$ cat src/rtl/wb_regfile.sv
// Write-back stage latch plus 2-read/1-write register file with WB-to-ID bypass.
// Register 0 is hardwired to zero; wb_count tallies committed writes and wraps silently.
module wb_regfile #(
  parameter int DATA_W = 32,
  parameter int ADDR_W = 5
) (
  input  logic              clk,
  input  logic              rst,
  input  logic              ex_write_reg_en,
  input  logic [ADDR_W-1:0] ex_write_reg_addr,
  input  logic [DATA_W-1:0] ex_result,
  input  logic              stall,
  input  logic              flush,
  input  logic [ADDR_W-1:0] rd_addr_a,
  input  logic [ADDR_W-1:0] rd_addr_b,
  output logic [DATA_W-1:0] rd_data_a,
  output logic [DATA_W-1:0] rd_data_b,
  output logic              wb_en,
  output logic [ADDR_W-1:0] wb_addr,
  output logic [DATA_W-1:0] wb_data,
  output logic [15:0]       wb_count
);

  localparam int NREG = 1 << ADDR_W;

  logic              wb_en_q, wb_en_d;
  logic [ADDR_W-1:0] wb_addr_q, wb_addr_d;
  logic [DATA_W-1:0] wb_data_q, wb_data_d;
  logic [15:0]       wb_count_q;
  logic [DATA_W-1:0] regs_q [NREG];
  logic              commit_s;

  // A flush squashes the latched write, so it must not reach the array on that edge.
  assign commit_s = wb_en_q && (wb_addr_q != '0) && !stall && !flush;

  // Stage latch next state: flush beats stall, stall beats load.
  always_comb begin
    wb_en_d   = wb_en_q;
    wb_addr_d = wb_addr_q;
    wb_data_d = wb_data_q;
    if (flush) begin
      wb_en_d   = 1'b0;
      wb_addr_d = '0;
      wb_data_d = '0;
    end else if (stall) begin
      wb_en_d   = wb_en_q;
      wb_addr_d = wb_addr_q;
      wb_data_d = wb_data_q;
    end else begin
      wb_en_d   = ex_write_reg_en;
      wb_addr_d = ex_write_reg_addr;
      wb_data_d = ex_result;
    end
  end

  // Stage latch registers.
  always_ff @(posedge clk or negedge rst) begin
    if (!rst) begin
      wb_en_q   <= 1'b0;
      wb_addr_q <= '0;
      wb_data_q <= '0;
    end else begin
      wb_en_q   <= wb_en_d;
      wb_addr_q <= wb_addr_d;
      wb_data_q <= wb_data_d;
    end
  end

  // Register array and commit counter.
  always_ff @(posedge clk or negedge rst) begin
    if (!rst) begin
      wb_count_q <= 16'h0000;
      for (int i = 0; i < NREG; i++) begin
        regs_q[i] <= '0;
      end
    end else if (commit_s) begin
      wb_count_q        <= wb_count_q + 16'h0001;
      regs_q[wb_addr_q] <= wb_data_q;
    end else begin
      wb_count_q <= wb_count_q;
    end
  end

  function automatic logic [DATA_W-1:0] read_port(input logic [ADDR_W-1:0] addr);
    logic [DATA_W-1:0] data;
    if (addr == '0) begin
      data = '0;
    end else if (wb_en_q && (wb_addr_q == addr)) begin
      data = wb_data_q;
    end else begin
      data = regs_q[addr];
    end
    return data;
  endfunction

  // Combinational read ports; reset clears all state so they read zero during reset.
  always_comb begin
    rd_data_a = read_port(rd_addr_a);
    rd_data_b = read_port(rd_addr_b);
  end

  assign wb_en    = wb_en_q;
  assign wb_addr  = wb_addr_q;
  assign wb_data  = wb_data_q;
  assign wb_count = wb_count_q;

endmodule

$ cat config.mk
export PLATFORM = ihp-sg13g2
export DESIGN_NAME = wb_regfile
export DESIGN_NICKNAME = d
export VERILOG_FILES = /design/src/rtl/wb_regfile.sv
export SDC_FILE = /design/constraint.sdc
export NUM_CORES = 2
export LEC_CHECK = 0
export BUFFER_PORTS_ARGS = -buffer_cell sg13g2_buf_2
export CORE_ASPECT_RATIO = 2
export CORE_MARGIN = 20
export CORE_UTILIZATION = 65
export CTS_BUF_LIST = sg13g2_buf_8
export DETAILED_ROUTE_END_ITERATION = 8
export PLACE_DENSITY = 0.84
export SLEW_MARGIN = 10
export SYNTH_ARGS = -nofsm -noshare
export SYNTH_HDL_FRONTEND = slang
export SYNTH_SLANG_ARGS = --single-unit
$ cat constraint.sdc
create_clock -name clk -period 2.2 [get_ports clk]
set_input_delay 0.11 -clock clk [delete_from_list [all_inputs] [get_ports clk]]
set_output_delay 0.11 -clock clk [all_outputs]
set_load 0.03 [all_outputs]
$ cat ihp-sg13g2_excerpts/config.mk
# Excerpt of ihp-sg13g2/config.mk
# The design's config.mk overrides what is set with ?=.
export DONT_USE_CELLS += \
sg13g2_lgcp_1 \
sg13g2_sighold \
sg13g2_slgcp_1 \
sg13g2_dfrbp_2
export IO_PLACER_V ?= Metal2
export IO_PLACER_H ?= Metal3
export CORE_MARGIN ?= 17.5
export PLACE_DENSITY ?= 0.65
export MIN_ROUTING_LAYER    ?= Metal2
export MAX_ROUTING_LAYER    ?= Metal5
$ cat ihp-sg13g2_excerpts/tech.lef
# Excerpt of ihp-sg13g2/lef/sg13g2_tech.lef
LAYER Metal1
  TYPE ROUTING ;
  DIRECTION HORIZONTAL ;
  PITCH 0.42 ;
  WIDTH 0.16 ;
END Metal1
LAYER Metal2
  TYPE ROUTING ;
  DIRECTION VERTICAL ;
  PITCH 0.48 ;
  WIDTH 0.20 ;
END Metal2
LAYER Metal3
  TYPE ROUTING ;
  DIRECTION HORIZONTAL ;
  PITCH 0.42 ;
  WIDTH 0.20 ;
END Metal3
LAYER Metal4
  TYPE ROUTING ;
  DIRECTION VERTICAL ;
  PITCH 0.48 ;
  WIDTH 0.20 ;
END Metal4
LAYER Metal5
  TYPE ROUTING ;
  DIRECTION HORIZONTAL ;
  PITCH 0.42 ;
  WIDTH 0.20 ;
END Metal5
# Excerpt of ihp-sg13g2/lef/sg13g2_stdcell.lef
SITE CoreSite
  CLASS CORE ;
  SIZE 0.48 BY 3.78 ;
END CoreSite
$ cat ihp-sg13g2_excerpts/setRC.tcl
# Excerpt of ihp-sg13g2/setRC.tcl
# kohm/um and pF/um, for estimates until the routed wires are extracted.
set_layer_rc -layer Metal2 -resistance 2.53519E-03 -capacitance 1.69121E-04
set_layer_rc -layer Metal3 -resistance 1.54329E-03 -capacitance 1.82832E-04
set_layer_rc -layer Metal4 -resistance 6.31424E-04 -capacitance 1.66454E-04
set_layer_rc -layer Metal5 -resistance 6.84051E-04 -capacitance 8.57431E-05
set_wire_rc -signal -resistance 2.07259E-03 -capacitance 1.73072E-04
set_wire_rc -clock -resistance 2.48603E-03 -capacitance 1.44812E-04
$ cat ihp-sg13g2_excerpts/cells.lib
/* An excerpt, not the whole library; the values are those that the flow read. It holds, for a
   selection of cell families, the type with the most instances after synthesis. It also covers part
   of the worst setup path after layout. Some of that path's arcs have their delay table, with only
   the index points near the path's slews and loads. Of an arc's conditions, only those that set its
   delay on the path are kept. The other tables are samples, cut to their first index points.
   Everything else is left out. */
/* ihp-sg13g2/lib/sg13g2_stdcell_typ_1p20V_25C.lib */
library (sg13g2_stdcell_typ_1p20V_25C) {
  delay_model : table_lookup;
  capacitive_load_unit (1,pf);
  leakage_power_unit : "1pW";
  time_unit : "1ns";
  voltage_unit : "1V";
  input_threshold_pct_fall : 50;
  input_threshold_pct_rise : 50;
  nom_temperature : 25;
  nom_voltage : 1.2;
  output_threshold_pct_fall : 50;
  output_threshold_pct_rise : 50;
  slew_lower_threshold_pct_fall : 20;
  slew_lower_threshold_pct_rise : 20;
  slew_upper_threshold_pct_fall : 80;
  slew_upper_threshold_pct_rise : 80;
  operating_conditions (sg13g2_stdcell_typ_1p20V_25C) {
    process : 1;
    temperature : 25;
    voltage : 1.2;
  }
  power_lut_template (POWER_7x7ds1) {
    variable_1 : input_transition_time;
    variable_2 : total_output_net_capacitance;
  }
  lu_table_template (TIMING_DELAY_7x7ds1) {
    variable_1 : input_net_transition;
    variable_2 : total_output_net_capacitance;
  }
  power_lut_template (passive_POWER_7x1ds1) {
    variable_1 : input_transition_time;
  }
  cell (sg13g2_a221oi_1) {
    area : 14.5152;
    pin (Y) {
      direction : "output";
      function : "!((A1*A2)+(B1*B2)+C1)";
      timing () {
        related_pin : "B2";
        timing_sense : negative_unate;
        timing_type : combinational;
        when : "(A1 * !A2 * B1 * !C1)";
        cell_rise (TIMING_DELAY_7x7ds1) {
          index_1 ("0.0186, 0.0966, 0.174, 0.3294");
          index_2 ("0.001, 0.0234, 0.039");
          values ( \
            "0.107336, 0.3069, 0.444153", \
            "0.136267, 0.33759, 0.475176", \
            "0.157489, 0.364341, 0.502094", \
            "0.190059, 0.415989, 0.55627" \
          );
        }
      }
    }
    pin (A1) {
      direction : "input";
      capacitance : 0.00296655;
    }
    pin (A2) {
      direction : "input";
      capacitance : 0.00300247;
    }
    pin (B1) {
      direction : "input";
      capacitance : 0.00292453;
    }
    pin (B2) {
      direction : "input";
      capacitance : 0.00302059;
    }
    pin (C1) {
      direction : "input";
      capacitance : 0.0028559;
    }
  }
  cell (sg13g2_buf_1) {
    area : 7.2576;
    cell_leakage_power : 110.317;
    pin (X) {
      direction : "output";
      function : "A";
    }
    pin (A) {
      direction : "input";
      capacitance : 0.00226339;
    }
  }
  cell (sg13g2_buf_2) {
    area : 9.072;
    pin (X) {
      direction : "output";
      function : "A";
      timing () {
        related_pin : "A";
        timing_sense : positive_unate;
        timing_type : combinational;
        cell_rise (TIMING_DELAY_7x7ds1) {
          index_1 ("0.0186, 0.0966, 0.174, 0.3294");
          index_2 ("0.001, 0.0468, 0.078, 0.1296");
          values ( \
            "0.0560683, 0.126202, 0.169967, 0.241918", \
            "0.0935084, 0.164723, 0.20844, 0.280341", \
            "0.117733, 0.190429, 0.234213, 0.306203", \
            "0.152792, 0.229717, 0.272788, 0.344359" \
          );
        }
      }
    }
    pin (A) {
      direction : "input";
      capacitance : 0.00261926;
    }
  }
  cell (sg13g2_dfrbpq_1) {
    area : 48.9888;
    cell_leakage_power : 510.516;
    pin (Q) {
      direction : "output";
      function : "IQ";
    }
    pin (CLK) {
      direction : "input";
      capacitance : 0.00276968;
      internal_power () {
        rise_power (passive_POWER_7x1ds1) {
          index_1 ("0.0186, 0.0966, 0.174");
          values ( \
            "0.0110468, 0.0106605, 0.0106869" \
          );
        }
      }
    }
    pin (D) {
      direction : "input";
      capacitance : 0.00141962;
    }
    pin (RESET_B) {
      direction : "input";
      capacitance : 0.00508666;
    }
    ff (IQ,IQN) {
      clear : "RESET_B'";
      clocked_on : "CLK";
      next_state : "D";
    }
  }
  cell (sg13g2_mux2_1) {
    area : 18.144;
    cell_leakage_power : 246.339;
    pin (X) {
      direction : "output";
      function : "(!S*A0)+(S*A1)";
      timing () {
        related_pin : "S";
        timing_sense : positive_unate;
        timing_type : combinational;
        when : "(!A0 * A1)";
        cell_rise (TIMING_DELAY_7x7ds1) {
          index_1 ("0.0966, 0.174");
          index_2 ("0.001, 0.0234, 0.039");
          values ( \
            "0.113414, 0.183284, 0.227079", \
            "0.136715, 0.207691, 0.251577" \
          );
        }
      }
      internal_power () {
        related_pin : "S";
        rise_power (POWER_7x7ds1) {
          index_1 ("0.0186, 0.0966, 0.174");
          index_2 ("0.001, 0.0234, 0.039");
          values ( \
            "0.00907677, 0.00945737, 0.00948487", \
            "0.00898543, 0.00934673, 0.00940513", \
            "0.00895423, 0.00924473, 0.00930633" \
          );
        }
      }
    }
    pin (A0) {
      direction : "input";
      capacitance : 0.00278055;
    }
    pin (A1) {
      direction : "input";
      capacitance : 0.00288461;
    }
    pin (S) {
      direction : "input";
      capacitance : 0.00505031;
    }
  }
  cell (sg13g2_nand2_1) {
    area : 7.2576;
    cell_leakage_power : 81.2456;
    pin (Y) {
      direction : "output";
      function : "!(A*B)";
    }
    pin (A) {
      direction : "input";
      capacitance : 0.00288593;
    }
    pin (B) {
      direction : "input";
      capacitance : 0.00297812;
    }
  }
  cell (sg13g2_nand3_1) {
    area : 9.072;
    pin (Y) {
      direction : "output";
      function : "!(A*B*C)";
      timing () {
        related_pin : "C";
        timing_sense : negative_unate;
        timing_type : combinational;
        cell_fall (TIMING_DELAY_7x7ds1) {
          index_1 ("0.0186, 0.0966");
          index_2 ("0.001, 0.0234");
          values ( \
            "0.0571511, 0.192513", \
            "0.0828929, 0.223763" \
          );
        }
      }
    }
    pin (A) {
      direction : "input";
      capacitance : 0.00287977;
    }
    pin (B) {
      direction : "input";
      capacitance : 0.00300949;
    }
    pin (C) {
      direction : "input";
      capacitance : 0.00297917;
    }
  }
  cell (sg13g2_nor2_1) {
    area : 7.2576;
    cell_leakage_power : 82.9235;
    pin (Y) {
      direction : "output";
      function : "!(A+B)";
    }
    pin (A) {
      direction : "input";
      capacitance : 0.00304068;
    }
    pin (B) {
      direction : "input";
      capacitance : 0.00291906;
    }
  }
  cell (sg13g2_o21ai_1) {
    area : 9.072;
    pin (Y) {
      direction : "output";
      function : "!((A1+A2)*B1)";
      timing () {
        related_pin : "A1";
        timing_sense : negative_unate;
        timing_type : combinational;
        cell_rise (TIMING_DELAY_7x7ds1) {
          index_1 ("0.0186, 0.0966, 0.174");
          index_2 ("0.001, 0.0234");
          values ( \
            "0.0668415, 0.223627", \
            "0.0953483, 0.256032", \
            "0.113884, 0.283765" \
          );
        }
      }
    }
    pin (A1) {
      direction : "input";
      capacitance : 0.00337155;
    }
    pin (A2) {
      direction : "input";
      capacitance : 0.0033406;
    }
    pin (B1) {
      direction : "input";
      capacitance : 0.00320963;
    }
  }
}
-- Word-level counts from Yosys, hierarchy flattened
Index checks and enable logic that the tools add are counted.
- add/subtract/negate cells: 1
- reductions and logical operators: 11
- order comparisons: 4
- bitwise operators: 3
- eq/ne operators: 3
- muxes and demuxes: 19
- operators by type and width (operator ; count):
    bitwise mux 1024 bit ; 1
    2-to-1 mux 32 bit ; 11
    binary-select mux 32 bit (select 5 bit) ; 2
    demux 32 bit (select 5 bit) ; 1
    greater-or-equal comparator 6 bit, second input constant ; 3
    inverter 5 -> 6 bit ; 3
    adder 16 x 1 -> 16 bit, second input constant ; 1
    == test 5 bit ; 2
    zero test 5 bit ; 2
    2-to-1 mux 5 bit ; 2
    logical AND 1 bit ; 6
    less-than comparator 6 x 1 -> 1 bit, second input constant ; 1
    nonzero test 5 bit ; 1
    zero test 1 bit ; 2
    2-to-1 mux 1 bit ; 2
    != test 2 x 1 -> 1 bit, second input constant ; 1
- bits in registers: 1078
- input bits: 52
- output and inout bits: 118

-- Longest topological paths before layout
- word-level depth: 6
- depth in mapped cells: 10
- mapped depth without buffers: 5

-- Worst setup path after synthesis
No wires, ideal clock.
- path type: reg-to-output
- start: register wb_addr_q[4] (netlist: wb_addr[4])
- end: output port rd_data_b[27]
- path buffers: 3
- required time: 2.090 ns
- arrival: 1.369 ns
- cell stages (with the launch flop): 9
- path slack: 0.721 ns
- cells stage by stage: dfrbpq_1 -> buf_8 -> xor2_1 -> nor4_2 -> and2_1 -> buf_8 -> buf_16 -> nor2_2 -> a221oi_1
- longest elaborated chain between the ends: 4
- ends and longest elaborated chain (element ; RTL line ; source):
    start: declaration ; 27 ; logic [ADDR_W-1:0] wb_addr_q, wb_addr_d;
    start signal: assignment ; 64 ; wb_addr_q <= wb_addr_d;
    == test 5 bit ; 88 ; end else if (wb_en_q && (wb_addr_q == addr)) begin
    logical AND 1 bit ; 88 ;
    2-to-1 mux 32 bit ; 88 ;
    2-to-1 mux 32 bit ; 86 ; if (addr == '0) begin
    end: declaration ; 17 ; output logic [DATA_W-1:0] rd_data_b,
Every way passes these cells.

-- Worst setup path after layout
- start: input port rd_addr_a[0]
- end: output port rd_data_a[23]
- longest elaborated chain between the ends: 6
- elaborated cells on any way between the ends: 9
- those cells by class: 1 x eq/ne; 5 x mux; 1 x bitwise; 2 x reduce/logical
- ends and longest elaborated chain (element ; RTL line ; source):
    start: declaration ; 14 ; input logic [ADDR_W-1:0] rd_addr_a,
    inverter 5 -> 6 bit (implied by the code) ; 91 ; data = regs_q[addr];
    binary-select mux 32 bit (select 5 bit) ; 91 ;
    2-to-1 mux 32 bit (implied by the code) (2 in series) ; 91 ;
    2-to-1 mux 32 bit ; 88 ;
    2-to-1 mux 32 bit * ; 86 ;
    end: declaration ; 16 ; output logic [DATA_W-1:0] rd_data_a,
Every way passes the cells marked *; elsewhere a longest branch is shown, timed or not. The select of a mux whose other input is x is not followed.

-- Cells and area after synthesis, for the excerpt's cell types
- instances and area (library cell ; count ; total area (µm²)):
    mux2_1 ; 1102 ; 19994.7
    dfrbpq_1 ; 1046 ; 51242.3
    nand2_1 ; 217 ; 1574.9
    buf_1 ; 177 ; 1284.6
    nor2_1 ; 125 ; 907.2
    o21ai_1 ; 114 ; 1034.2
    buf_2 ; 95 ; 861.8
    a221oi_1 ; 89 ; 1291.9
    nand3_1 ; 83 ; 753.0
    other types (28) ; 1160 ; 26600.5
    all cells ; 4208 ; 105545.0

-- Slew, load and delay along the final worst setup path
Extracted parasitics: loads include the wires, and delays are computed at the effective capacitance, not at the whole load.
- path type: input-to-output
- input arrival: 0.1100 ns
- arc by arc (library cell ; timing arc ; edge in and out ; input wire delay (ns) ; slew at the input (ns) ; fanout ; load capacitance (pF) ; arc delay (ns)):
    buf_2 ; A -> X ; rise -> rise ; 0.0000 ; 0.0001 ; 8 ; 0.0897 ; 0.1754
    buf_1 ; A -> X ; rise -> rise ; 0.0022 ; 0.1876 ; 7 ; 0.0593 ; 0.2731
    buf_2 ; A -> X ; rise -> rise ; 0.0012 ; 0.2457 ; 6 ; 0.0597 ; 0.2254
    mux2_1 ; S -> X ; rise -> rise ; 0.0019 ; 0.1291 ; 1 ; 0.0150 ; 0.1670
    nand3_1 ; C -> Y ; rise -> fall ; 0.0004 ; 0.0757 ; 1 ; 0.0147 ; 0.1608
    a221oi_1 ; B2 -> Y ; fall -> rise ; 0.0004 ; 0.1671 ; 1 ; 0.0265 ; 0.3892
    a22oi_1 ; B2 -> Y ; rise -> fall ; 0.0009 ; 0.3848 ; 1 ; 0.0053 ; 0.1328
    o21ai_1 ; A1 -> Y ; fall -> rise ; 0.0000 ; 0.1212 ; 1 ; 0.0194 ; 0.2355
    buf_2 ; A -> X ; rise -> rise ; 0.0005 ; 0.2219 ; 1 ; 0.0336 ; 0.1810
- arrival: 2.0582 ns
- required time: 2.0900 ns
- path slack: 0.0318 ns

==> results.cfg <==
[global_route]
grt_pass1_wl_um = 399000
grt_overflow = 0
grt_usage_pct = 18.5
antenna_found_initial = 3
grt_max_degree = 17
grt_pass1_vias = 42315

[timing]
tightest_slew_ns = 0.567
fin_ws_ns = 0.0318
setup_viol = 0
fmax_ghz = 0.461
grt_setup_unrepaired = yes
slew_violations = 0
hold_violations = 0
setup_tns_ns = 0
period_share_pct = 98.6
drv_fanout = 1
slew_headroom_pct = 77.4
fin_crit_ns = 2.17
skew_ns = 0.0238
worst_hold_slack_ns = 0.128

[yosys]
ys_top_cells_by_count = mux2_1 (1102), dfrbpq_1 (1046), mux4_1 (444)
yosys-top-cells-area = dfrbpq_1 (49%), mux2_1 (19%), mux4_1 (16%)
yosysMostFrequentCell = mux2_1
synth.avg_cell_area_um2 = 25.1
synth_area_um2 = 106000
syn-num-nets = 4260
syn_inst = 4208
ys_warn_count = 1
yosys.area.top_type = dfrbpq_1
ys_types = 37
ys_ff_latch = 1046
synth_flop_cell = dfrbpq_1
synth-seq-area-share_pct = 48.6
synth_top_area_share_pct = 48.6

[clock_network]
cts_root_buf = buf_8
cts_inserted_buffers = 180
cts_sinks = 1046
cts_max_path_buffers = 4
clkSlewWorstSetupHoldPaths_ns = 0.03
htreeDepth = 5
cts_tree = built
clk_latency_ns = 0.48

[floorplanning]
dieWidth_um = 325
die-area_um2 = 198000
tap-cell-count = 0
num_rows = 150
dieHeight_um = 610
ioPinCount = 170
start_util_pct = 65.4
core_um2 = 161000

[detailed_routing]
drt_iter0_drc = 5131
drc = 0
final_antenna_net_count = 0
vias_per_cell = 8.84
wl_metal4_um = 45400
wl_metal2_um = 134000
wl_per_cell_um = 56.7
metal3_length_um = 109000
dr.pass1.iters = 5
vias = 45054
routed_wl_um = 289000

[place]
hpwl_um = 218000
post-place-ws_ns = 0.0451
dp_cells = 4841
dpl_cell_area_um2 = 109000
routabilityCongestion = 0.602
portBuffers = 169

[finish]
layout-drive-gt1-share_pct = 13.0
layoutNonFillerInstCount = 5099
n_fill_cell = 6399
final_cell_area_um2 = 114000
syn_to_final_growth_pct = 8.21
final_nets = 5149
diodes = 0

[status]
violations = fanout limit
status = finished, violations left

[hold_path]
hold_start = stall
hp-class = input port to flop

[worst_setup_path]
worstRegToRegCells = 7
timing.rr.end = regs_q[224]
critical_path_class = input port to output pin
critPathArrivalTime_ns = 2.06
startpoint_type = input port
critPathLaunch = rd_addr_a[0]
crit_fanout = 8
end_kind = output pin
rr_startpoint = wb_en
required_ns = 2.09
crit_path_end = rd_data_a[23]
worst-r2r-setup-slack_ns = 0.24

[power]
ir_worst_vdd_mv = 6.11
total_leakage_power_nw = 3800
powerDensity_nw_per_um2 = 356

[run]
maxCapViolCount = 0
==> metal layers <==
layer | global-route usage [%] | vias to the layer above | part of all wire, %
Metal2 | 46.4 | 22194 | 46
Metal3 | 24.2 | 3826 | 38
Metal5 | 0.0361 | - | 0.33
Metal1 | - | 18908 | -
Metal4 | 6.23 | 126 | 16
==> sequential cells by signal, indices dropped and copies added, names as in the netlist <==
name and flops:
regs_q 992, wb_data 32, wb_count 16, wb_addr 5, wb_en 1
==> stage by stage <==
step / power (W) / utilization (%)
2_1_floorplan: 0.0284 / -
3_3_place_gp: 0.0295 / 67.4
3_5_place_dp: 0.0295 / 67.4
4_1_cts: 0.0403 / 70.7
5_1_grt: 0.0412 / 70.8
6_report: 0.0407 / 70.8
==> cell usage in the layout (no fill, tap or decap), types with 4 or more instances in the layout <==
master / n
nor4_2: 6
a22oi_1: 60
mux2_1: 1102
nor2_1: 123
xor2_1: 15
nor2b_1: 43
or3_1: 12
dlygate4sd3_1: 56
or2_1: 6
buf_4: 59
nor4_1: 16
xnor2_1: 11
a21o_1: 11
buf_8: 231
nand2b_1: 63
nand2_1: 216
a21oi_2: 6
nor3_1: 24
o21ai_1: 114
and3_1: 23
dfrbpq_1: 1044
nor2_2: 4
a21oi_1: 78
buf_1: 728
and2_1: 13
nand3_1: 83
buf_2: 341
and4_1: 17
inv_1: 19
nand4_1: 11
a221oi_1: 89
inv_2: 6
nand3b_1: 14
mux4_1: 444
==> worst max-delay path, stage by stage <==
cell and delay (ns):
buf_2 0.18, buf_1 0.27, buf_2 0.23, mux2_1 0.17, nand3_1 0.16, a221oi_1 0.39, a22oi_1 0.13, o21ai_1 0.24
buf_2 0.18
==> worst min path at each step <==
stage	to	depth (start not counted)
finish	wb_addr[4]	4
global route	wb_addr[4]	4
CTS	wb_addr[4]	4
detailed placement	wb_count[15]	1
global placement	wb_count[15]	1
floorplan	regs_q[0]	0
==> cells by family after synthesis <==
| group | after synthesis | share of synthesized area [%] |
|---|---|---|
| AND/OR/NAND/NOR | 681 | 5.66 |
| buffers and inverters | 550 | 6.77 |
| multiplexers | 1546 | 35.0 |
| flip-flops | 1046 | 48.6 |
| XOR/XNOR | 26 | 0.358 |
| AO/OA/AOI/OAI | 359 | 3.69 |
==> power breakdown <==
part | internal, W | switching, W
Combinational | 0.00155 | 0.00174
Clock | 0.00615 | 0.00515
Sequential | 0.0260 | 0.000164
Total | 0.0337 | 0.00706
==> what timing repair did <==
action                                 in CTS  in global routing
hold buffers                               56                  0
resized for setup                           6                 22
pin swaps                                   4                  5
setup buffers                               7                 11
endpoints found under the hold margin      40                  0
setup endpoints to repair                  60                 40
==> area by class of cell <==
class | count | area [um^2] | area share (%)
clock buffer | 183 | 4320 | 3.78
inverter | 25 | 151 | 0.132
multi-input combinational | 2612 | 47200 | 41.3
clock inverter | 1 | 7.26 | 0.00635
sequential | 1046 | 51200 | 44.9
timing repair buffer | 1232 | 11300 | 9.88
Power figures use the tool's default switching activity.
